This design was run with a modified .lib file in place of the original IHP SG13G2 PDK's. Gate delays, capacitances and power were changed (see the excerpt below), so these are not the results of the original IHP SG13G2. The PDK's .lef, .gds and wire RC files are unchanged.

File: src/rtl/line_beat_serializer_if.sv
// line_beat_serializer_if: line-buffer and beat-bus signals of the serializer
//   line       upstream line at the buffer tail, valid while line_empty=0
//   line_empty upstream buffer empty flag
//   line_pop   one-cycle pop strobe to the upstream buffer
//   beat       current output beat, beat_valid/beat_last qualify it
//   beat_ready downstream accepts the beat
//   busy       a line is held in the serializer
interface line_beat_serializer_if #(
    parameter int LINE_W = 128,
    parameter int BEAT_W = 32
);
    logic [LINE_W-1:0] line;
    logic              line_empty;
    logic              line_pop;
    logic [BEAT_W-1:0] beat;
    logic              beat_valid;
    logic              beat_last;
    logic              beat_ready;
    logic              busy;
    modport master (
        input  line, line_empty, beat_ready,
        output line_pop, beat, beat_valid, beat_last, busy
    );
    modport slave (
        output line, line_empty, beat_ready,
        input  line_pop, beat, beat_valid, beat_last, busy
    );
endinterface

File: src/rtl/line_beat_serializer.sv
// line_beat_serializer: pops lines from an upstream buffer and emits them as BEATS beats, lowest slice first
//   clk    rising-edge clock
//   reset  synchronous active-high reset
//   bus    line_beat_serializer_if.master (line side in, beat side out, busy)
module line_beat_serializer #(
    parameter int LINE_W = 128,
    parameter int BEAT_W = 32
) (
    input logic clk,
    input logic reset,
    line_beat_serializer_if.master bus
);
    localparam int BEATS = LINE_W / BEAT_W;
    localparam int CW = $clog2(BEATS);

    generate
        if (LINE_W <= BEAT_W || LINE_W % BEAT_W != 0 || (BEATS & (BEATS - 1)) != 0) begin : g_bad_params
            $error("line_beat_serializer: LINE_W must be a power-of-2 multiple (>1) of BEAT_W");
        end
    endgenerate

    typedef enum logic {IDLE, SEND} state_t;

    state_t            state;
    logic [LINE_W-1:0] line_r;
    logic [CW-1:0]     cnt;
    logic [CW-1:0]     nxt;
    logic              hs;
    logic              last_hs;
    logic              load;

    assign nxt     = cnt + CW'(1);
    assign hs      = state == SEND && bus.beat_ready;
    assign last_hs = hs && cnt == CW'(BEATS - 1);
    // A pop happens either from IDLE or on the last-beat handshake, giving back-to-back lines
    assign load     = !reset && !bus.line_empty && (state == IDLE || last_hs);
    assign bus.line_pop = load;

    always_ff @(posedge clk) begin
        if (reset) begin
            state          <= IDLE;
            cnt            <= '0;
            bus.beat_valid <= 1'b0;
            bus.beat_last  <= 1'b0;
            bus.busy       <= 1'b0;
        end else if (load) begin
            state          <= SEND;
            line_r         <= bus.line;
            cnt            <= '0;
            bus.beat       <= bus.line[BEAT_W-1:0];
            bus.beat_valid <= 1'b1;
            bus.beat_last  <= 1'b0;
            bus.busy       <= 1'b1;
        end else if (last_hs) begin
            state          <= IDLE;
            bus.beat_valid <= 1'b0;
            bus.beat_last  <= 1'b0;
            bus.busy       <= 1'b0;
        end else if (hs) begin
            // Outputs are registered, so preload the slice for the next count
            cnt           <= nxt;
            bus.beat      <= line_r[nxt*BEAT_W +: BEAT_W];
            bus.beat_last <= nxt == CW'(BEATS - 1);
        end
    end
endmodule

File: src/flat_wrapper.sv
// flat-port wrapper written by rule: the top's interface ports become plain ports
module line_beat_serializer_flat 
#(
    parameter int LINE_W = 128,
    parameter int BEAT_W = 32
)
  (clk, reset, bus_line, bus_line_empty, bus_beat_ready, bus_line_pop, bus_beat, bus_beat_valid, bus_beat_last, bus_busy);
  line_beat_serializer_if #(.LINE_W(LINE_W), .BEAT_W(BEAT_W)) bus_i ();
  input logic clk;
  input logic reset;
  input wire logic [$bits(bus_i.line)-1:0] bus_line;
  input wire logic [$bits(bus_i.line_empty)-1:0] bus_line_empty;
  input wire logic [$bits(bus_i.beat_ready)-1:0] bus_beat_ready;
  output wire logic [$bits(bus_i.line_pop)-1:0] bus_line_pop;
  output wire logic [$bits(bus_i.beat)-1:0] bus_beat;
  output wire logic [$bits(bus_i.beat_valid)-1:0] bus_beat_valid;
  output wire logic [$bits(bus_i.beat_last)-1:0] bus_beat_last;
  output wire logic [$bits(bus_i.busy)-1:0] bus_busy;
  assign bus_i.line = bus_line;
  assign bus_i.line_empty = bus_line_empty;
  assign bus_i.beat_ready = bus_beat_ready;
  assign bus_line_pop = bus_i.line_pop;
  assign bus_beat = bus_i.beat;
  assign bus_beat_valid = bus_i.beat_valid;
  assign bus_beat_last = bus_i.beat_last;
  assign bus_busy = bus_i.busy;
  line_beat_serializer #(.LINE_W(LINE_W), .BEAT_W(BEAT_W)) u_core (.clk(clk), .reset(reset), .bus(bus_i));
endmodule
File: config.mk
export PLATFORM = ihp-sg13g2
export DESIGN_NAME = line_beat_serializer_flat
export DESIGN_NICKNAME = d
export VERILOG_FILES = /design/src/rtl/line_beat_serializer_if.sv /design/src/rtl/line_beat_serializer.sv /design/src/flat_wrapper.sv
export SDC_FILE = /design/constraint.sdc
export NUM_CORES = 1
export LEC_CHECK = 0
export CAP_MARGIN = 15
export CORE_MARGIN = 17
export CORE_UTILIZATION = 63
export CTS_BUF_LIST = sg13g2_buf_8
export DETAILED_ROUTE_END_ITERATION = 10
export DONT_BUFFER_PORTS = 1
export GPL_TIMING_DRIVEN = 0
export LIB_FILES = /design/modified/sg13g2_stdcell_typ_1p20V_25C.lib
export PLACE_DENSITY = 0.87
export SETUP_SLACK_MARGIN = 0.1
export SYNTH_ARGS = -nofsm -noshare
export SYNTH_HDL_FRONTEND = slang
export SYNTH_SLANG_ARGS = --single-unit
File: constraint.sdc
create_clock -name clk -period 2.01 [get_ports clk]
set_input_delay 0.3015 -clock clk [delete_from_list [all_inputs] [get_ports clk]]
set_output_delay 0.3015 -clock clk [all_outputs]
set_load 0.005 [all_outputs]
File: ihp-sg13g2_excerpts/config.mk
# Excerpt of ihp-sg13g2/config.mk
# The design's config.mk overrides what is set with ?=.
export DONT_USE_CELLS += \
sg13g2_lgcp_1 \
sg13g2_sighold \
sg13g2_slgcp_1 \
sg13g2_dfrbp_2
export MIN_ROUTING_LAYER    ?= Metal2
export MAX_ROUTING_LAYER    ?= Metal5
File: ihp-sg13g2_excerpts/tech.lef
# Excerpt of ihp-sg13g2/lef/sg13g2_tech.lef
LAYER Metal1
  TYPE ROUTING ;
  DIRECTION HORIZONTAL ;
  PITCH 0.42 ;
  WIDTH 0.16 ;
END Metal1
LAYER Metal2
  TYPE ROUTING ;
  DIRECTION VERTICAL ;
  PITCH 0.48 ;
  WIDTH 0.20 ;
END Metal2
LAYER Metal3
  TYPE ROUTING ;
  DIRECTION HORIZONTAL ;
  PITCH 0.42 ;
  WIDTH 0.20 ;
END Metal3
LAYER Metal4
  TYPE ROUTING ;
  DIRECTION VERTICAL ;
  PITCH 0.48 ;
  WIDTH 0.20 ;
END Metal4
LAYER Metal5
  TYPE ROUTING ;
  DIRECTION HORIZONTAL ;
  PITCH 0.42 ;
  WIDTH 0.20 ;
END Metal5
# Excerpt of ihp-sg13g2/lef/sg13g2_stdcell.lef
SITE CoreSite
  CLASS CORE ;
  SIZE 0.48 BY 3.78 ;
END CoreSite
File: ihp-sg13g2_excerpts/setRC.tcl
# Excerpt of ihp-sg13g2/setRC.tcl
# Resistance in kohm and capacitance in pF, per um of wire. Final timing uses extracted values instead.
set_layer_rc -layer Metal2 -resistance 2.53519E-03 -capacitance 1.69121E-04
set_layer_rc -layer Metal3 -resistance 1.54329E-03 -capacitance 1.82832E-04
set_layer_rc -layer Metal4 -resistance 6.31424E-04 -capacitance 1.66454E-04
set_layer_rc -layer Metal5 -resistance 6.84051E-04 -capacitance 8.57431E-05
set_wire_rc -signal -resistance 2.07259E-03 -capacitance 1.73072E-04
set_wire_rc -clock -resistance 2.48603E-03 -capacitance 1.44812E-04
File: ihp-sg13g2_excerpts/modified/cells.lib
/* Modified .lib (not the original IHP SG13G2 values) */
/* An excerpt, not the whole library; the values are the modified ones that the flow read. Cells:
   for some kinds of gate, the type with the most total area after synthesis (run 1). It also covers
   part of the worst setup path after layout (run 1). Some of that path's arcs have their delay
   table, with only the index points near the path's slews and loads. Of an arc's conditions, only
   those that set its delay on the path are kept. Further tables are examples, with their first few
   index points only. Everything else is left out. */
/* /design/modified/sg13g2_stdcell_typ_1p20V_25C.lib (modified) */
library (sg13g2_stdcell_typ_1p20V_25C) {
  delay_model : table_lookup;
  capacitive_load_unit (1,pf);
  leakage_power_unit : "1pW";
  time_unit : "1ns";
  voltage_unit : "1V";
  nom_voltage : 1.2;
  power_lut_template (POWER_7x7ds1) {
    variable_1 : input_transition_time;
    variable_2 : total_output_net_capacitance;
  }
  lu_table_template (TIMING_DELAY_7x7ds1) {
    variable_1 : input_net_transition;
    variable_2 : total_output_net_capacitance;
  }
  power_lut_template (passive_POWER_7x1ds1) {
    variable_1 : input_transition_time;
  }
  cell (sg13g2_a21oi_1) {
    area : 9.072;
    cell_leakage_power : 44.646;
    pin (Y) {
      direction : "output";
      function : "!((A1*A2)+B1)";
      max_capacitance : 0.3;
    }
    pin (A1) {
      direction : "input";
      capacitance : 0.00334545;
    }
    pin (A2) {
      direction : "input";
      capacitance : 0.00338493;
    }
    pin (B1) {
      direction : "input";
      capacitance : 0.0031949;
    }
  }
  cell (sg13g2_a21oi_2) {
    area : 14.5152;
    pin (Y) {
      direction : "output";
      function : "!((A1*A2)+B1)";
      max_capacitance : 0.6;
      timing () {
        related_pin : "A2";
        timing_sense : negative_unate;
        timing_type : combinational;
        cell_rise (TIMING_DELAY_7x7ds1) {
          index_1 ("0.0966, 0.174, 0.3294");
          index_2 ("0.001, 0.0468, 0.078");
          values ( \
            "0.128034, 0.356735, 0.50418", \
            "0.154092, 0.402106, 0.551059", \
            "0.18752, 0.482252, 0.640574" \
          );
        }
      }
    }
    pin (A1) {
      direction : "input";
      capacitance : 0.00645247;
    }
    pin (A2) {
      direction : "input";
      capacitance : 0.00674911;
    }
    pin (B1) {
      direction : "input";
      capacitance : 0.00626052;
    }
  }
  cell (sg13g2_buf_8) {
    area : 23.5872;
    cell_leakage_power : 332.491;
    pin (X) {
      direction : "output";
      function : "A";
      max_capacitance : 2.4;
      timing () {
        related_pin : "A";
        timing_sense : positive_unate;
        timing_type : combinational;
        cell_rise (TIMING_DELAY_7x7ds1) {
          index_1 ("0.0186, 0.0966");
          index_2 ("0.001, 0.1872");
          values ( \
            "0.0832469, 0.191779", \
            "0.139581, 0.249866" \
          );
        }
      }
      internal_power () {
        related_pin : "A";
        rise_power (POWER_7x7ds1) {
          index_1 ("0.0186, 0.0966, 0.174");
          index_2 ("0.001, 0.1872");
          values ( \
            "0.049085, 0.0546988", \
            "0.0481181, 0.0520026", \
            "0.0487223, 0.0511896" \
          );
        }
      }
    }
    pin (A) {
      direction : "input";
      capacitance : 0.0077092;
    }
  }
  cell (sg13g2_dfrbpq_1) {
    area : 48.9888;
    cell_leakage_power : 387.992;
    pin (Q) {
      direction : "output";
      function : "IQ";
      max_capacitance : 0.3;
    }
    pin (CLK) {
      direction : "input";
      capacitance : 0.00360058;
      internal_power () {
        rise_power (passive_POWER_7x1ds1) {
          index_1 ("0.0186, 0.0966, 0.174");
          values ( \
            "0.010384, 0.0100209, 0.0100457" \
          );
        }
      }
    }
    pin (D) {
      direction : "input";
      capacitance : 0.00184551;
    }
    pin (RESET_B) {
      direction : "input";
      capacitance : 0.00661266;
    }
    ff (IQ,IQN) {
      clear : "RESET_B'";
      clocked_on : "CLK";
      next_state : "D";
    }
  }
  cell (sg13g2_dfrbpq_2) {
    area : 50.8032;
    pin (Q) {
      direction : "output";
      function : "IQ";
      max_capacitance : 0.6;
      timing () {
        related_pin : "CLK";
        timing_sense : non_unate;
        timing_type : rising_edge;
        cell_rise (TIMING_DELAY_7x7ds1) {
          index_1 ("0.0186, 0.0966");
          index_2 ("0.001, 0.0468");
          values ( \
            "0.229446, 0.327766", \
            "0.280888, 0.379195" \
          );
        }
      }
    }
    pin (CLK) {
      direction : "input";
      capacitance : 0.00361278;
    }
    pin (D) {
      direction : "input";
      capacitance : 0.00185026;
    }
    pin (RESET_B) {
      direction : "input";
      capacitance : 0.00666994;
    }
    ff (IQ,IQN) {
      clear : "RESET_B'";
      clocked_on : "CLK";
      next_state : "D";
    }
  }
  cell (sg13g2_inv_1) {
    area : 5.4432;
    cell_leakage_power : 47.8824;
    pin (Y) {
      direction : "output";
      function : "!(A)";
      max_capacitance : 0.3;
      timing () {
        related_pin : "A";
        timing_sense : negative_unate;
        timing_type : combinational;
        cell_rise (TIMING_DELAY_7x7ds1) {
          index_1 ("0.0186, 0.0966, 0.174");
          index_2 ("0.001, 0.0234");
          values ( \
            "0.0407181, 0.168096", \
            "0.0788701, 0.25221", \
            "0.0979294, 0.318839" \
          );
        }
      }
    }
    pin (A) {
      direction : "input";
      capacitance : 0.0029248;
    }
  }
  cell (sg13g2_mux2_1) {
    area : 18.144;
    cell_leakage_power : 187.218;
    pin (X) {
      direction : "output";
      function : "(!S*A0)+(S*A1)";
      max_capacitance : 0.3;
      timing () {
        related_pin : "S";
        timing_sense : negative_unate;
        timing_type : combinational;
        when : "(A0 * !A1)";
        cell_fall (TIMING_DELAY_7x7ds1) {
          index_1 ("0.0186, 0.0966, 0.174");
          index_2 ("0.001, 0.0234");
          values ( \
            "0.153854, 0.227199", \
            "0.190911, 0.264177", \
            "0.214525, 0.28766" \
          );
        }
      }
      internal_power () {
        related_pin : "S";
        rise_power (POWER_7x7ds1) {
          index_1 ("0.0186, 0.0966, 0.174");
          index_2 ("0.001, 0.0234");
          values ( \
            "0.00880447, 0.00917365", \
            "0.00871587, 0.00906633", \
            "0.0086856, 0.00896739" \
          );
        }
      }
    }
    pin (A0) {
      direction : "input";
      capacitance : 0.00314202;
    }
    pin (A1) {
      direction : "input";
      capacitance : 0.00325961;
    }
    pin (S) {
      direction : "input";
      capacitance : 0.00570685;
    }
  }
  cell (sg13g2_nand2_1) {
    area : 7.2576;
    cell_leakage_power : 61.7467;
    pin (Y) {
      direction : "output";
      function : "!(A*B)";
      max_capacitance : 0.3;
    }
    pin (A) {
      direction : "input";
      capacitance : 0.00259734;
    }
    pin (B) {
      direction : "input";
      capacitance : 0.00268031;
    }
  }
  cell (sg13g2_nand3_1) {
    area : 9.072;
    pin (Y) {
      direction : "output";
      function : "!(A*B*C)";
      max_capacitance : 0.3;
      timing () {
        related_pin : "A";
        timing_sense : negative_unate;
        timing_type : combinational;
        cell_fall (TIMING_DELAY_7x7ds1) {
          index_1 ("0.0186, 0.0966");
          index_2 ("0.001, 0.0234");
          values ( \
            "0.047444, 0.194662", \
            "0.0749742, 0.234447" \
          );
        }
      }
    }
    pin (A) {
      direction : "input";
      capacitance : 0.00259179;
    }
    pin (B) {
      direction : "input";
      capacitance : 0.00270854;
    }
    pin (C) {
      direction : "input";
      capacitance : 0.00268125;
    }
  }
  cell (sg13g2_o21ai_1) {
    area : 9.072;
    cell_leakage_power : 46.8568;
    pin (Y) {
      direction : "output";
      function : "!((A1+A2)*B1)";
      max_capacitance : 0.3;
      timing () {
        related_pin : "A1";
        timing_sense : negative_unate;
        timing_type : combinational;
        cell_rise (TIMING_DELAY_7x7ds1) {
          index_1 ("0.0186, 0.0966");
          index_2 ("0.001, 0.0234, 0.039");
          values ( \
            "0.0975886, 0.326495, 0.483237", \
            "0.139209, 0.373807, 0.530961" \
          );
        }
      }
    }
    pin (A1) {
      direction : "input";
      capacitance : 0.0043493;
    }
    pin (A2) {
      direction : "input";
      capacitance : 0.00430937;
    }
    pin (B1) {
      direction : "input";
      capacitance : 0.00414042;
    }
  }
  cell (sg13g2_or4_1) {
    area : 14.5152;
    cell_leakage_power : 58.3312;
    pin (X) {
      direction : "output";
      function : "(A+B+C+D)";
      max_capacitance : 0.3;
      timing () {
        related_pin : "A";
        timing_sense : positive_unate;
        timing_type : combinational;
        cell_rise (TIMING_DELAY_7x7ds1) {
          index_1 ("0.0186, 0.0966, 0.174");
          index_2 ("0.001, 0.0234, 0.039");
          values ( \
            "0.131047, 0.266151, 0.351869", \
            "0.214622, 0.349429, 0.435177", \
            "0.272374, 0.409577, 0.495012" \
          );
        }
      }
    }
    pin (A) {
      direction : "input";
      capacitance : 0.00320893;
    }
    pin (B) {
      direction : "input";
      capacitance : 0.00309647;
    }
    pin (C) {
      direction : "input";
      capacitance : 0.00305584;
    }
    pin (D) {
      direction : "input";
      capacitance : 0.00295404;
    }
  }
  cell (sg13g2_tiehi) {
    area : 7.2576;
    cell_leakage_power : 31.3557;
    pin (L_HI) {
      direction : "output";
      function : "1";
    }
  }
  cell (sg13g2_xor2_1) {
    area : 14.5152;
    cell_leakage_power : 97.953;
    pin (X) {
      direction : "output";
      function : "(A^B)";
      max_capacitance : 0.3;
      timing () {
        related_pin : "A";
        timing_sense : non_unate;
        timing_type : combinational;
        cell_rise (TIMING_DELAY_7x7ds1) {
          index_1 ("0.0186, 0.0966");
          index_2 ("0.001, 0.0234, 0.039");
          values ( \
            "0.0992473, 0.322227, 0.474946", \
            "0.147604, 0.378166, 0.531382" \
          );
        }
      }
    }
    pin (A) {
      direction : "input";
      capacitance : 0.00551546;
    }
    pin (B) {
      direction : "input";
      capacitance : 0.00493019;
    }
  }
}
(results with the modified .lib)
Word level (Yosys, flattened, before mapping)

Index checks and enable logic that the tools add are counted.

Reduce and logical (&&, ||, !) cells: 14
Shift-type cells: 1
Equality and inequality tests: 3
Bitwise gates (word level): 3
Add/subtract/negate cells: 1
Muxes and demuxes: 5

Operators by type and width:

| kind                  | count |
|---|---|
| $shiftx A128 B8 Y32   | 1 |
| $mux W32              | 3 |
| $eq A2 B2 Y1 const B  | 2 |
| $logic_and A1 B1 Y1   | 4 |
| $reduce_and A2 Y1     | 2 |
| $reduce_bool A2 Y1    | 2 |
| $not A1 Y1            | 3 |
| $reduce_and A3 Y1     | 1 |
| $reduce_or A3 Y1      | 1 |
| $add A2 B1 Y2 const B | 1 |
| $logic_not A1 Y1      | 2 |
| $mux W1               | 2 |
| $ne A2 B2 Y1 const B  | 1 |
| $reduce_or A2 Y1      | 1 |
| $logic_or A1 B1 Y1    | 1 |

Input port bits: 132
Register bits after elaboration: 164
Word-level logic and storage cells: 32

Logic depth before layout (Yosys ltp)

Gate-level depths: netlist (run 1).

Depth in word-level cells: 6
Gate-level depth with buffers: 7

Worst setup path after synthesis (run 1)

Ideal clock, no wire load.

Path type: input to register
Start point: in reset
End point: reg u_core.bus.beat[10] (netlist name)
Path buffers: 3
Arrival time: 1,441 ps
Required time: 1,841 ps
Setup time: 169 ps
Slack: 399 ps
Stages on the path: 7
Path through: buf_4 or2_1 a21oi_2 buf_8 buf_8 mux2_1 mux2_1

Longest elaborated chain between the ends: 5
Elaborated cells on any way between the ends: 8
Those cells by class: 1 x eq/ne; 1 x mux; 1 x bitwise; 5 x reduce/logical

RTL lines:

| element                                                             | RTL line                   | RTL |
|---|---|---|
| start, declared                                                     | flat_wrapper.sv:10         | `input logic reset;` |
| $logic_not A1 Y1                                                    | line_beat_serializer.sv:36 | `assign load = !reset && !bus.line_empty && (state == IDLE \|\| last_hs);` |
| $logic_and A1 B1 Y1 (2 in series)                                   | line_beat_serializer.sv:36 |  |
| $ne A2 B2 Y1 (no source line) or $reduce_bool A2 Y1 (tied branches) | -                          |  |
| $reduce_and A3 Y1 (no source line)                                  | -                          |  |

Parallel ways exist; a longest one is shown, timed or not.
A chain may end at the register's enable or synchronous reset.

Final worst setup path (run 1)

Start point: reg u_core.cnt[1]
End point: reg u_core.line_r[106]

Longest elaborated chain between the ends: 5

RTL lines:

| element                            | RTL line                   | RTL |
|---|---|---|
| start, declared                    | line_beat_serializer.sv:26 | `logic [CW-1:0] cnt;` |
| start signal, assigned             | line_beat_serializer.sv:61 | `cnt <= nxt;` |
| $eq A2 B2 Y1                       | line_beat_serializer.sv:34 | `assign last_hs = hs && cnt == CW'(BEATS - 1);` |
| $logic_and A1 B1 Y1                | line_beat_serializer.sv:34 |  |
| $logic_or A1 B1 Y1                 | line_beat_serializer.sv:36 |  |
| $logic_and A1 B1 Y1                | line_beat_serializer.sv:36 |  |
| $reduce_and A2 Y1 (no source line) | -                          |  |
| end signal, assigned               | line_beat_serializer.sv:48 | `line_r <= bus.line;` |
| end, declared                      | line_beat_serializer.sv:25 | `logic [LINE_W-1:0] line_r;` |

No other way between the ends.

Use of the excerpt's cells after synthesis (run 1)

Instances and area:

| library cell    | count | area of all instances (um^2) |
|---|---|---|
| dfrbpq_1        | 164   | 8,034.2 |
| mux2_1          | 192   | 3,483.6 |
| buf_8           | 19    | 448.2 |
| a21oi_1         | 6     | 54.4 |
| o21ai_1         | 3     | 27.2 |
| inv_1           | 4     | 21.8 |
| nand2_1         | 3     | 21.8 |
| nand3_1         | 2     | 18.1 |
| a21oi_2         | 1     | 14.5 |
| or4_1           | 1     | 14.5 |
| xor2_1          | 1     | 14.5 |
| tiehi           | 1     | 7.3 |
| other types (7) | 49    | 1,406.2 |
| total           | 446   | 13,566.3 |

Slew, load and delay along the final worst setup path (run 1)

Extracted parasitics: loads include the wires, and delays are computed at the effective capacitance, not at the whole load.

Path type: register to register
Launch clock arrival: 0.4847 ns

Arc by arc:

| library cell | pins   | edge in and out | wire delay to the input (ns) | input slew (ns) | fanout | load capacitance (pF) | arc delay (ns) |
|---|---|---|---|---|---|---|---|
| dfrbpq_2     | CLK->Q | rise->rise      | 0.0000                       | 0.0530          | 1      | 0.0084                | 0.2680 |
| buf_8        | A->X   | rise->rise      | 0.0001                       | 0.0439          | 4      | 0.0251                | 0.1155 |
| nand3_1      | A->Y   | rise->fall      | 0.0006                       | 0.0395          | 2      | 0.0157                | 0.1535 |
| a21oi_2      | A2->Y  | fall->rise      | 0.0003                       | 0.1721          | 2      | 0.0272                | 0.2944 |
| buf_1        | A->X   | rise->rise      | 0.0008                       | 0.2387          | 1      | 0.0149                | 0.2355 |
| buf_2        | A->X   | rise->rise      | 0.0004                       | 0.1082          | 1      | 0.0091                | 0.1636 |
| buf_8        | A->X   | rise->rise      | 0.0001                       | 0.0498          | 2      | 0.0265                | 0.1206 |
| buf_16       | A->X   | rise->rise      | 0.0007                       | 0.0408          | 8      | 0.1634                | 0.1462 |
| buf_16       | A->X   | rise->rise      | 0.0030                       | 0.0798          | 2      | 0.0476                | 0.1408 |
| buf_16       | A->X   | rise->rise      | 0.0019                       | 0.0416          | 8      | 0.0825                | 0.1236 |
| mux2_1       | S->X   | rise->fall      | 0.0014                       | 0.0506          | 1      | 0.0166                | 0.2199 |

Arrival time: 2.4758 ns
Required time: 2.3048 ns
Slack: -0.1711 ns

(results with the modified .lib)
==> results of run 1 <==
kinds of logic (layout without fill, tap and decap cells):
family	count (synthesis)	after routing	synth area share, %
xor gates and xnor gates	1	1	0.1070
other	1	164	0.05350
buffers and inverters	37	277	4.587
DFF	164	164	59.22
muxes	224	224	34.67
and+or+nand+nor	8	8	0.5483
AOI/OAI and AO/OA	11	11	0.8158
state kept, by name, summed over array words and instances (netlist names):
register / count
u_core.cnt: 2
u_core.bus.beat_valid: 1
u_core.bus.beat_last: 1
u_core.bus.beat: 32
u_core.line_r: 128
cells in the mapped netlist, types with 2 or more instances:
| library cell | number | area (um2) |
|---|---|---|
| o21ai_1 | 3 | 27.22 |
| mux4_1 | 32 | 1219 |
| buf_1 | 4 | 29.03 |
| buf_2 | 4 | 36.29 |
| dfrbpq_1 | 164 | 8034 |
| nand3_1 | 2 | 18.14 |
| buf_4 | 6 | 87.09 |
| inv_1 | 4 | 21.77 |
| nand2_1 | 3 | 21.77 |
| mux2_1 | 192 | 3484 |
| a21oi_1 | 6 | 54.43 |
| buf_8 | 19 | 448.2 |
worst max path at each step:
| stage | from | slack (ns) | cells past startpoint | endpoint |
|---|---|---|---|---|
| finish | u_core.cnt[1]$_SDFFE_PP0P_ | -0.17 | 10 | u_core.line_r[106]$_DFFE_PP_ |
| global route | u_core.cnt[0]$_SDFFE_PP0P_ | -0.27 | 9 | u_core.line_r[106]$_DFFE_PP_ |
| CTS | u_core.cnt[1]$_SDFFE_PP0P_ | -0.04 | 7 | bus_line_pop |
| detailed placement | u_core.cnt[1]$_SDFFE_PP0P_ | -1.07 | 9 | u_core.line_r[101]$_DFFE_PP_ |
| global placement | u_core.bus.beat_valid$_SDFFE_PP0P_ | 0.22 | 7 | u_core.bus.beat[5]$_DFFE_PP_ |
| floorplan | reset | 0.40 | 7 | u_core.bus.beat[10]$_DFFE_PP_ |
critical path, delay by kind of cell (launching register included):
family,cells,cell delay (ns)
buffers and inverters,7,1.05
AO/OA/AOI/OAI,1,0.29
flip-flops,1,0.27
multiplexers,1,0.22
AND/OR/NAND/NOR,1,0.15
per-stage QoR:
| step | hold slack [ns] | power (mW) | cell area (um2) | setup WS (ns) | util [%] |
|---|---|---|---|---|---|
| floorplan | 0.3940 | 5.939 | 14750 | 0.3994 | - |
| global placement | 0.4061 | 6.112 | 14750 | 0.2239 | 70.14 |
| detailed placement | 0.4083 | 6.204 | 14950 | -1.073 | 71.10 |
| CTS | 0.007550 | 9.915 | 19230 | -0.03977 | 91.47 |
| global route | 0.02446 | 10.57 | 19700 | -0.2707 | 93.70 |
| finish | 0.05547 | 10.36 | 19700 | -0.1711 | 93.70 |
repair_timing:
action | CTS | global route
endpoints found under the hold margin | 129 | 0
pin swaps | 3 | 3
endpoints found under the setup margin | 163 | 151
setup buffers | 12 | 21
hold buffers | 129 | 0
gates resized for setup | 106 | 31
report_power, final:
part | internal [mW] | switching, mW
sequential | 4.93 | 0.405
combinational | 0.944 | 0.498
clock | 2.38 | 1.20
routing by layer:
metal,up-vias,track usage (%),wire length (um)
Metal1,2488,-,-
Metal2,3049,39.54,23050
Metal3,385,19.58,15120
Metal4,2,1.166,2946
Metal5,-,0,7
area by class of cell:
type                            count  share of cell area, %
Clock buffer                       49                  5.866
Buffer                             32                  4.512
Clock inverter                      4                 0.1105
Sequential cell                   164                  40.78
Inverter                            4                 0.1197
Timing Repair Buffer              188                  17.66
Tie cell                          164                  6.041
Multi-Input combinational cell    244                  24.91
==> impl.org, run 1 <==
** Global route
- Pin count of the biggest net entering global routing :: 17
- The number of antenna violations at the first check in global routing was 0.
- Via count of the first global-routing pass :: between 5000 and 6000
- First-pass GRT wire length :: roughly 50000 um
- Global routing used between 10% and 20% of the available tracks across all layers.
- GRT Residual Overflow :: 0

** Routing
- Dividing the detail-routed via count by the number of cells gives about 7.
- Number of remaining DRC errors :: 0
- The detailed router finished its first iteration with 576 violations.
- Summed over all layers, the routed wires come to between 40000 and 50000 um.
- Post-route antenna net violation count :: 0
- The routed layout has approximately 6000 vias.
- The first detailed-routing pass ran for 4 iterations.
- Dividing the detail-routed wire length by the instance count gives between 40 and 50 um.

** Synthesis
- The synthesized design contains ~160 register bits.
- The average instance in the mapped netlist occupies slightly above 30 um2.
- The netlist uses 19 different library cells.
- Instance count of the mapped netlist :: between 400 and 500
- Fraction of the yosys area taken by sequential cells :: between 50 and 60%
- Yosys warns :: 1
- In this run the cell area of the synthesized design comes to between 10000 and 15000 um2.
- The most used flip-flop cell after synthesis is dfrbpq_1.

** Critical path
- Counting stages on the worst path, the most repeated cell is buf_16.
- Worst reg2reg startpoint :: u_core.cnt[1]$_SDFFE_PP0P_
- STA classifies the critical path endpoint as a register.
- Critical-path cell list :: buf_8, nand3_1, a21oi_2, buf_1, buf_2, buf_8, buf_16, buf_16, buf_16, mux2_1
- Max stage delay on crit path :: 0.29 ns
- Worst setup path category :: register to register
- The endpoint identified for the worst register-to-register timing path is u_core.line_r[106]$_DFFE_PP_.
- For flop-to-flop paths, the worst setup slack is -0.17 ns.
- Category of the worst setup path launch point :: register
- Length in cells of the worst reg-to-reg path :: 10
- At the worst endpoint, the arrival time is between 2 and 2.5 ns.
- Cell with the biggest individual delay on the critical path :: a21oi_2
- Along the worst path, the maximum fanout reaches 8.
- For the worst setup path, the data required time is between 2 and 2.5 ns.

** Timing
- For the final routed database, the setup TNS stands at -9.522 ns.
- The worst path in the final design needs a cycle of approximately 2.2 ns, including I/O delays and setup.
- Final worst path period share :: 108.5%
- The max-slew violation total from the final report was 0.
- The clock arrives with 0.01525 ns of skew.
- Across all setup checks in the final design, the least slack found is -0.1711 ns.
- Slew of the pin with the lowest slew margin :: a little under 0.3 ns
- The worst pin sits at a relative slew slack of about 88%.
- Max Freq :: around 460 MHz
- Number of max-fanout violations in the final report :: 1
- Setup violations remaining at the end of the flow were counted as ~110.
- The final hold violation count is 0.
- Setup repair after global routing could not meet its margin everywhere.

** Placement
- Number of input and output port buffers inserted :: 0
- Placed cell count :: roughly 640
- The congestion estimate from routability-driven global placement came to roughly 0.55.
- The wire-length estimate of the detail-placed layout is slightly below 20000 um.

** Clock network
- The longest clock path from root to sink contains 3 buffers.
- Clk slew on worst S/H paths :: 0.05 ns
- The clock reaches the later pin of the worst-skew pair after ~0.48 ns.
- Sinks on the clock net :: between 150 and 200
- The number of clock buffers added by TritonCTS is 49.
- TritonCTS clock tree :: done
- Clock Root Buffer :: buf_8
- The H-tree generated during clock tree synthesis spans 5 levels.

** Floorplanning
- Starting density of the core :: about 65%
- In this run the vertical extent of the chip is 180.7 um.
- Tap insertion was completed with 0 tapcells.
- Area of the core region :: 21030 um2
- ~170 I/O pins were placed.
- The floorplan step defined a die boundary enclosing between 30000 and 40000 um2.
- In this run the core area contains 38 standard-cell rows.
- In this run the horizontal extent of the chip is 180.7 um.

** Layout
- Commonest cells after routing, fill and taps aside :: mux2_1 (192), tiehi (164), dfrbpq_1 (163), dlygate4sd3_1 (129), buf_8 (77)
- For this run, the post-layout net count is between 900 and 1000.
- The finished layout holds 849 standard cells, fillers aside.
- Most frequent standard cell in the layout excluding fill and tap cells :: mux2_1
- Compared with the post-synthesis result, the final layout area differs by 45.25%.
- Summing all flip-flop and latch instances after layout gives roughly 8000 um2.
- Layout fillers :: around 320
- In the final layout, the multi-input gates occupy about 4900 um2.
- Fraction of layout instances using a drive strength above 1 :: between 10% and 20%
- The repair_antennas step left the layout with diodes totalling 0.

** Flow run
- Maxcap violations :: 0

** Min path
- Number of cells on the worst hold path :: 2
- HP Class :: primary input to register
- For hold timing, the worst endpoint is u_core.cnt[0]$_SDFFE_PP0P_.
- Startpoint of the most critical hold path :: bus_line_empty

** Status
- The run finished, with violations left.
- The final reports fail on max-fanout violations, negative setup slack.

** Power
- Power spread over the standard cell area amounts to 525.8 nW/um2.
- Leakage power figure :: between 200 and 250 nW
- The worst-case IR drop observed on VDD is 0.006211 V.
(Power assumes the default switching activity.)
==> inputs of run 2 (changes only) <==
--- a/config.mk
+++ b/config.mk
@@ -13,8 +13,9 @@
 export DONT_BUFFER_PORTS = 1
 export GPL_TIMING_DRIVEN = 0
 export LIB_FILES = /design/modified/sg13g2_stdcell_typ_1p20V_25C.lib
-export PLACE_DENSITY = 0.87
+export PLACE_DENSITY = 0.91
 export SETUP_SLACK_MARGIN = 0.1
 export SYNTH_ARGS = -nofsm -noshare
 export SYNTH_HDL_FRONTEND = slang
 export SYNTH_SLANG_ARGS = --single-unit
+export TNS_END_PERCENT = 10
(results with the modified .lib)
==> impl.org, run 2 (synthesis results as in run 1) <==
** Routing
- Number of remaining DRC errors :: 0 (unchanged)
- The detailed-router iteration count before antenna repair was 4 (unchanged).
- Detailed-route via count :: 5349 (-9.7%)
- Routed WL per cell :: 42.55 um (-12%)
- Vias per cell :: 6.375 (-8.6%)
- Starting DRT DRC Count :: 440 (-24%)
- The post-route antenna net violation count was 0 (unchanged).
- Wire length after detailed routing :: 35700 um (-13%)

** Global route
- GRT Residual Overflow :: 0 (unchanged)
- Pin count of the biggest net entering global routing :: 17 (unchanged)
- The number of global-route vias before repair came to 5581 (-3.1%).
- The overall routing resource usage was 13.68% (-0.73 points).
- The number of antenna violations at the first check in global routing was 0 (unchanged).
- The wire length of the first global-routing pass came to 48620 um (-5.0%).

** Placement
- The placed wire-length estimate after detailed placement was 19570 um (-1.2%).
- Dpl cell area :: 14950 um2 (unchanged)
- The final RePlAce weighted congestion was 0.5359 (-3.4%).
- Placed cell count :: 637 (unchanged)
- The count of input and output buffers was 0 (unchanged).

** Layout
- The largest registers in the layout are u_core.line_r: 128 flops, u_core.bus.beat: 32 flops, u_core.cnt: 2 flops.
- The antenna diode count is 0 (unchanged).
- Layout Cell Area excl Fill :: 19260 um2 (-2.3%)
- The final standard cell utilization of the core was 91.59% (-2.1 points).
- The layout net count is 969 (-1.0%).
- Flip-flop count of the largest register after layout :: 128 (unchanged)
- P&R area growth vs syn :: 41.97%
- The library cell used most frequently in the layout, excluding fill and tap cells, is mux2_1.
- The library cells used most frequently in the layout, excluding fill and tap cells, are mux2_1 (192), dfrbpq_1 (164), tiehi (164), dlygate4sd3_1 (130), buf_8 (75).
- Number of standard cells in the final layout excluding fillers :: 839 (-1.2%)
- The share of post-route cells with drive strength above 1 is 13.35% (-1.1 points).
- The register with the most flip-flops in the final layout is u_core.line_r.

** Critical path
- STA classifies the critical path endpoint as an output port.
- Critical-path cell list :: buf_8, nand3_1, a21oi_2, buf_8, buf_16, buf_16
- Worst reg2reg startpoint :: u_core.cnt[1]$_SDFFE_PP0P_
- In this run the critical register-to-register path is captured at u_core.line_r[55]$_DFFE_PP_.
- Worst path buffer plus inverter count :: 4 (-3)
- CP top delay family :: buffers and inverters
- Start point of the critical path :: u_core.cnt[1]$_SDFFE_PP0P_
- CP arrival :: 1.65 ns (-0.83 ns)
- Termination of the worst setup path :: bus_line_pop
- Worst path required time :: 1.71 ns (-0.59 ns)
- The delay of the slowest critical-path stage came to 0.26 ns (-0.03 ns).
- The depth of the worst register-to-register path was 10 (unchanged).
- Flop2flop setup slack :: 0.09 ns (+0.26 ns)
- Worst setup path category :: register to output port
- Critical Path Stages :: 6 (-4)
- Maximum net fanout on the critical path :: 8 (unchanged)
- Cell with the biggest individual delay on the critical path :: dfrbpq_1
- Category of the worst setup path launch point :: register

** Power
- Internal power :: 8.206 mW (-0.61%)
- Combinational cell fraction of total power :: 13.0% (-0.9 points)
- NetSw :: 1.972 mW (-6.3%)
- Leakage power figure :: 213.9 nW (+1.0%)
- The areal power density over the cells was 528.5 nW/um2 (+0.50%).
- Clk pwr share :: 34.8% (+0.2 points)
- Sw Ratio :: 19.38% (-0.94 points)
- Peak supply drop :: 0.01202 V (+93%)
- Sequential group share of total power :: 52.1% (+0.6 points)

** Floorplanning
- Starting density of the core :: 64.51% (unchanged)
- The vertical die dimension came to 180.7 um (unchanged).
- Tap cell instance count :: 0 (unchanged)
- X dimension of the die :: 180.7 um (unchanged)
- Number of I/O pins :: 168 (unchanged)
- Area of the core region :: 21030 um2 (unchanged)
- The count of standard-cell rows was 38 (unchanged).
- Die ar. :: 32670 um2 (unchanged)

** Clock network
- TritonCTS built the clock tree.
- The CTS H-tree depth was 5 (unchanged).
- CTS placed an instance of buf_8 at the clock tree root.
- The number of buffers on the longest clock path came to 3 (unchanged).
- Sinks on the clock net :: 164 (unchanged)
- Number of buffers added by the clock tree synthesis step :: 49 (unchanged)
- Clk slew on worst S/H paths :: 0.05 ns (about the same)
- The source-to-sink clock delay at the later pin of the worst-skew pair was 0.49 ns (about the same).

** Timing
- Number of max-fanout violations in the final report :: 1 (unchanged)
- The worst setup skew after layout was 0.01231 ns (-0.002940 ns).
- Slew of the pin with the lowest slew margin :: 0.2594 ns (-0.03725 ns)
- Headroom to the max-slew limit :: 89.66% (+1.5 points)
- Final-report max-slew violation count :: 0 (unchanged)
- RSZ-0062 raised after global routing :: yes
- Max Freq :: 511.7 MHz (+12%)
- The number of endpoints failing setup at the final stage was 0 (-100%).
- The clock period minus final worst setup slack is 1.954 ns (-0.2267 ns).
- Final worst path period share :: 97.23% (-11 points)
- Count of final hold-check violations :: 0 (unchanged)

** Status
- Violated checks :: max-fanout violations
- Run status :: finished, violations left

** Min path
- The tightest min-delay check is of the primary input to register type.

** Flow run
- Maxcap violations :: 0 (unchanged)
==> run 2: power by group through the flow <==
| stage | Sequential [mW] | Combinational (mW) | Clock [mW] |
|---|---|---|---|
| 4_1_cts | 5.26 | 1.17 | 3.44 |
| 3_3_place_gp | 5.27 | 0.846 | 0 |
| 3_5_place_dp | 5.30 | 0.897 | 0 |
| 2_1_floorplan | 5.16 | 0.784 | 0 |
| 5_1_grt | 5.36 | 1.39 | 3.69 |
| 6_report | 5.31 | 1.33 | 3.54 |
==> run 2: repair_timing <==
action | 4_1_cts | 5_1_grt
setup buffers | 9 | 11
hold buffers | 129 | 1
endpoints found under the hold margin | 130 | 1
gates resized for setup | 78 | 25
gates cloned | 0 | 0
pin swaps | 2 | 5
endpoints found under the setup margin | 151 | 119
==> run 2: area by class of cell <==
| class | instances | area, um2 |
|---|---|---|
| flip-flops and latches | 164 | 8034 |
| multi-input cells | 244 | 4906 |
| repair buffers | 177 | 3079 |
| fillers | 405 | 1769 |
| tie cells | 164 | 1190 |
| clock buffers | 49 | 1156 |
| plain buffers | 33 | 849.1 |
| inverters | 4 | 23.59 |
| clock inverters | 4 | 21.77 |
==> run 2: routing by layer <==
layer   up-vias  track usage [%]  wire (um)
Metal5        -                0          0
Metal2     2651            37.05      19700
Metal4        0           0.6307       2246
Metal3      252            19.31      13750
Metal1     2446                -          -
==> run 2: how the worst min path moves through the flow <==
stage / from / end / depth (start not counted)
3_3_place_gp: u_core.line_r[6]$_DFFE_PP_ / u_core.line_r[6]$_DFFE_PP_ / 1
4_1_cts: bus_beat_ready / u_core.cnt[1]$_SDFFE_PP0P_ / 2
6_report: reset / u_core.cnt[0]$_SDFFE_PP0P_ / 2
2_1_floorplan: u_core.line_r[64]$_DFFE_PP_ / u_core.line_r[64]$_DFFE_PP_ / 1
5_1_grt: reset / u_core.cnt[0]$_SDFFE_PP0P_ / 2
3_5_place_dp: u_core.line_r[44]$_DFFE_PP_ / u_core.line_r[44]$_DFFE_PP_ / 1
==> run 2: through the flow <==
stage	power, mW	hold slack (ns)	setup WS (ns)	setup TNS, ns
final	10.18	0.05863	0.05568	0
after global routing	10.44	0.02119	-0.08143	-0.1204
after CTS	9.875	0.005984	-0.02346	-0.02346
after detailed placement	6.200	0.4083	-0.9509	-95.86
after global placement	6.112	0.4068	0.2552	0
after floorplan	5.939	0.3940	0.3994	0
==> run 2: worst reg2reg max path: stages, from the launching register on <==
cell and delay, ns:
dfrbpq_1 0.26, buf_8 0.12, nand3_1 0.13, a21oi_2 0.21, buf_1 0.17, buf_2 0.13, buf_8 0.12, buf_16 0.14
buf_16 0.14, buf_16 0.12, mux2_1 0.21
==> inputs of run 3 (changes only) <==
==> constraint.sdc (replaced) <==
create_clock -name clk -period 2.01 [get_ports clk]
set_input_delay 0.201 -clock clk [delete_from_list [all_inputs] [get_ports clk]]
set_output_delay 0.201 -clock clk [all_outputs]
set_load 0.005 [all_outputs]
(results with the modified .lib)
==> impl.org, run 3 (synthesis results as in run 1) <==
** Layout
- The final cell count without fillers came to 834 (-0.60%).
- The library cells used most frequently in the layout, excluding fill and tap cells, are mux2_1 (192), tiehi (164), dfrbpq_1 (163), dlygate4sd3_1 (132), buf_8 (89).
- Leaving out fill and tap cells, the most frequent cell in the layout is mux2_1.
- The number of flip-flops in the largest register came to 128 (unchanged).
- More flip-flops sit in one register than any other, and that register is u_core.line_r.
- The antenna diode count came to 0 (unchanged).
- The largest registers in the layout are u_core.line_r: 128 flops, u_core.bus.beat: 32 flops, u_core.cnt: 2 flops.
- Share of the core filled with cells in the final layout :: 89.57% (-2.0 points)
- The layout net count came to 964 (-0.52%).
- Fraction of layout instances using a drive strength above 1 :: 13.31% (-0.040 points)
- P&R area growth vs syn :: 38.84%
- Layout Cell Area excl Fill :: 18840 um2 (-2.2%)

** Routing
- Number of remaining DRC errors :: 0 (unchanged)
- Post-route antenna net violation count :: 0 (unchanged)
- Starting DRT DRC Count :: 345 (-22%)
- Detailed-route via count :: 5358 (+0.17%)
- The routed length per instance was 41.89 um (-1.5%).
- The detailed-router iteration count before antenna repair is 4 (unchanged).
- The average via count per standard cell was 6.424 (+0.77%).
- The overall routed net length came to 34940 um (-2.1%).

** Power
- Peak supply drop :: 0.003941 V (-67%)
- The sequential group share of total power was 52.5% (+0.4 points).
- The switching power as a share of total power came to 19.23% (-0.15 points).
- Internal power :: 8.163 mW (-0.53%)
- The cell leakage power was 220.1 nW (+2.9%).
- The relative contribution of combinational cells to total power came to 12.7% (-0.3 points).
- NetSw :: 1.943 mW (-1.5%)
- The areal power density over the cells came to 536.5 nW/um2 (+1.5%).
- The share of total power in the clock network came to 34.8% (about the same).

** Floorplanning
- The vertical die dimension is 180.7 um (unchanged).
- X dimension of the die :: 180.7 um (unchanged)
- The count of inserted tapcells came to 0 (unchanged).
- Starting density of the core :: 64.51% (unchanged)
- The area of the placeable core came to 21030 um2 (unchanged).
- Number of I/O pins :: 168 (unchanged)
- Die ar. :: 32670 um2 (unchanged)
- Row Count :: 38 (unchanged)

** Global route
- The Metal2 track demand over resource is 37.61% (+0.56 points).
- The number of global-route vias before repair came to 5630 (+0.88%).
- GRT Metal4 Usage :: 1.001% (+0.37 points)
- The global route total overflow was 0 (unchanged).
- First-pass GRT wire length :: 48800 um (+0.37%)
- Grt peak-use layer :: Metal2
- Pin count of the biggest net entering global routing :: 17 (unchanged)
- Number of antenna violations at the first check in global routing :: 0 (unchanged)
- The global-route track usage on Metal3 was 18.71% (-0.61 points).
- Tot GR Track Use :: 13.71% (+0.030 points)

** Critical path
- The critical path buffer and inverter count is 4 (unchanged).
- The count of cell instances traversed by the critical path is 7 (+1).
- Maximum net fanout on the critical path :: 8 (unchanged)
- Walking the worst path, the cells encountered are buf_8, buf_8, buf_2, buf_4, mux4_1, mux2_1, mux2_1.
- Max stage delay on crit path :: 0.31 ns (+0.05 ns)
- The worst path required time came to 2.32 ns (+0.61 ns).
- Length in cells of the worst reg-to-reg path :: 7 (-3)
- The worst setup path is launched from a register.
- Worst setup path category :: register to register
- Among cell families on the critical path, the largest total delay comes from buffers and inverters.
- The arrival time of the worst setup path is 2.18 ns (+0.53 ns).
- Cell with the biggest individual delay on the critical path :: mux4_1
- Flop2flop setup slack :: 0.14 ns (+0.05 ns)
- Crit. End Element :: register

** Timing
- Total Negative Setup Slacks :: 0 ns (unchanged)
- The worst setup skew after layout came to 0.01739 ns (+0.005078 ns).
- Count of final hold-check violations :: 0 (unchanged)
- The number of endpoints failing setup at the final stage is 0 (unchanged).
- The highest clock rate came to 536.0 MHz (+4.8%).
- Number of max-fanout violations in the final report :: 1 (unchanged)
- Final worst-path setup slack :: 0.1443 ns (+0.08865 ns)
- Setup repair after global routing could not meet its margin everywhere.
- Final-report max-slew violation count :: 0 (unchanged)
- The clock period minus final worst setup slack came to 1.866 ns (-0.08865 ns).
- Headroom to the max-slew limit :: 81.38% (-8.3 points)
- The pin slew with the least headroom to its limit came to 0.4669 ns (+0.2075 ns).
- The post-route fraction of the period consumed by the critical path came to 92.82% (-4.4 points).

** Clock network
- Maximum clock insertion buffer count :: 3 (unchanged)
- The CTS H-tree depth was 5 (unchanged).
- Clock Root Buffer :: buf_8
- Number of buffers added by the clock tree synthesis step :: 49 (unchanged)
- Worst skew pair latency :: 0.49 ns (about the same)
- Sinks on the clock net :: 164 (unchanged)
- TritonCTS built the clock tree.
- The clock edge transition at the registers on the reported setup and hold paths was 0.04 ns (about the same).

** Placement
- The instance count after placement with tap cells included is 637 (unchanged).
- Worst setup slack after placement :: -0.9509 ns (unchanged)
- Number of input and output port buffers inserted :: 0 (unchanged)
- The final RePlAce weighted congestion is 0.5359 (unchanged).
- The placed wire-length estimate after detailed placement came to 19570 um (unchanged).
- Dpl cell area :: 14950 um2 (unchanged)

** Status
- Run status :: finished, violations left
- The checks that failed: max-fanout violations.

** Flow run
- The reported max-cap violation count is 0 (unchanged).

** Min path
- HP Class :: primary input to register
- The cell depth of the worst min-delay path was 3 (+1).
==> run 3: metal layers <==
layer | vias to the layer above | wire [um]
Metal5 | - | 8
Metal3 | 235 | 13530
Metal4 | 4 | 1861
Metal2 | 2678 | 19540
Metal1 | 2441 | -
==> run 3: worst register-to-register path, stage delays in order (launching register included) <==
cell      delay (ns)
dfrbpq_1        0.30
buf_8           0.17
buf_8           0.16
buf_2           0.17
buf_4           0.27
mux4_1          0.32
mux2_1          0.15
mux2_1          0.16
==> run 3: area by class of cell <==
| cell class | instances | area [um2] |
|---|---|---|
| buffer | 33 | 665.9 |
| clock inverter | 4 | 21.77 |
| tie | 164 | 1190 |
| inverter | 4 | 23.59 |
| clock buffer | 49 | 1156 |
| fill | 455 | 2194 |
| multi-input combinational | 244 | 4903 |
| timing repair buffer | 172 | 2840 |
| sequential | 164 | 8036 |
==> run 3: timing repair <==
action,in CTS,in global routing
setup endpoints to repair,151,115
endpoints found under the hold margin,164,0
pin swaps,2,3
hold buffers,132,0
resized for setup,76,7
setup buffers,5,8
==> run 3: metrics by stage <==
stage,hold slack [ns],power (mW)
after global placement,0.3335,6.112
after global routing,0.03486,10.36
after floorplan,0.3186,5.939
final,0.02922,10.11
after CTS,0.002151,9.873
after detailed placement,0.3314,6.200
==> run 3: path summary, 6_finish.rpt <==
check,startpoint,end
min,bus_beat_ready,u_core.cnt[0]$_SDFFE_PP0P_
max reg2reg,u_core.cnt[0]$_SDFFE_PP0P_,u_core.bus.beat[25]$_DFFE_PP_
max,u_core.cnt[0]$_SDFFE_PP0P_,u_core.bus.beat[25]$_DFFE_PP_
min reg2reg,u_core.line_r[73]$_DFFE_PP_,u_core.line_r[73]$_DFFE_PP_
==> run 3: power by group through the flow <==
stage | Sequential, mW | Clock [mW] | Combinational [mW]
2_1_floorplan | 5.16 | 0 | 0.784
3_3_place_gp | 5.27 | 0 | 0.846
3_5_place_dp | 5.30 | 0 | 0.897
4_1_cts | 5.26 | 3.44 | 1.17
5_1_grt | 5.35 | 3.67 | 1.35
6_report | 5.31 | 3.52 | 1.28
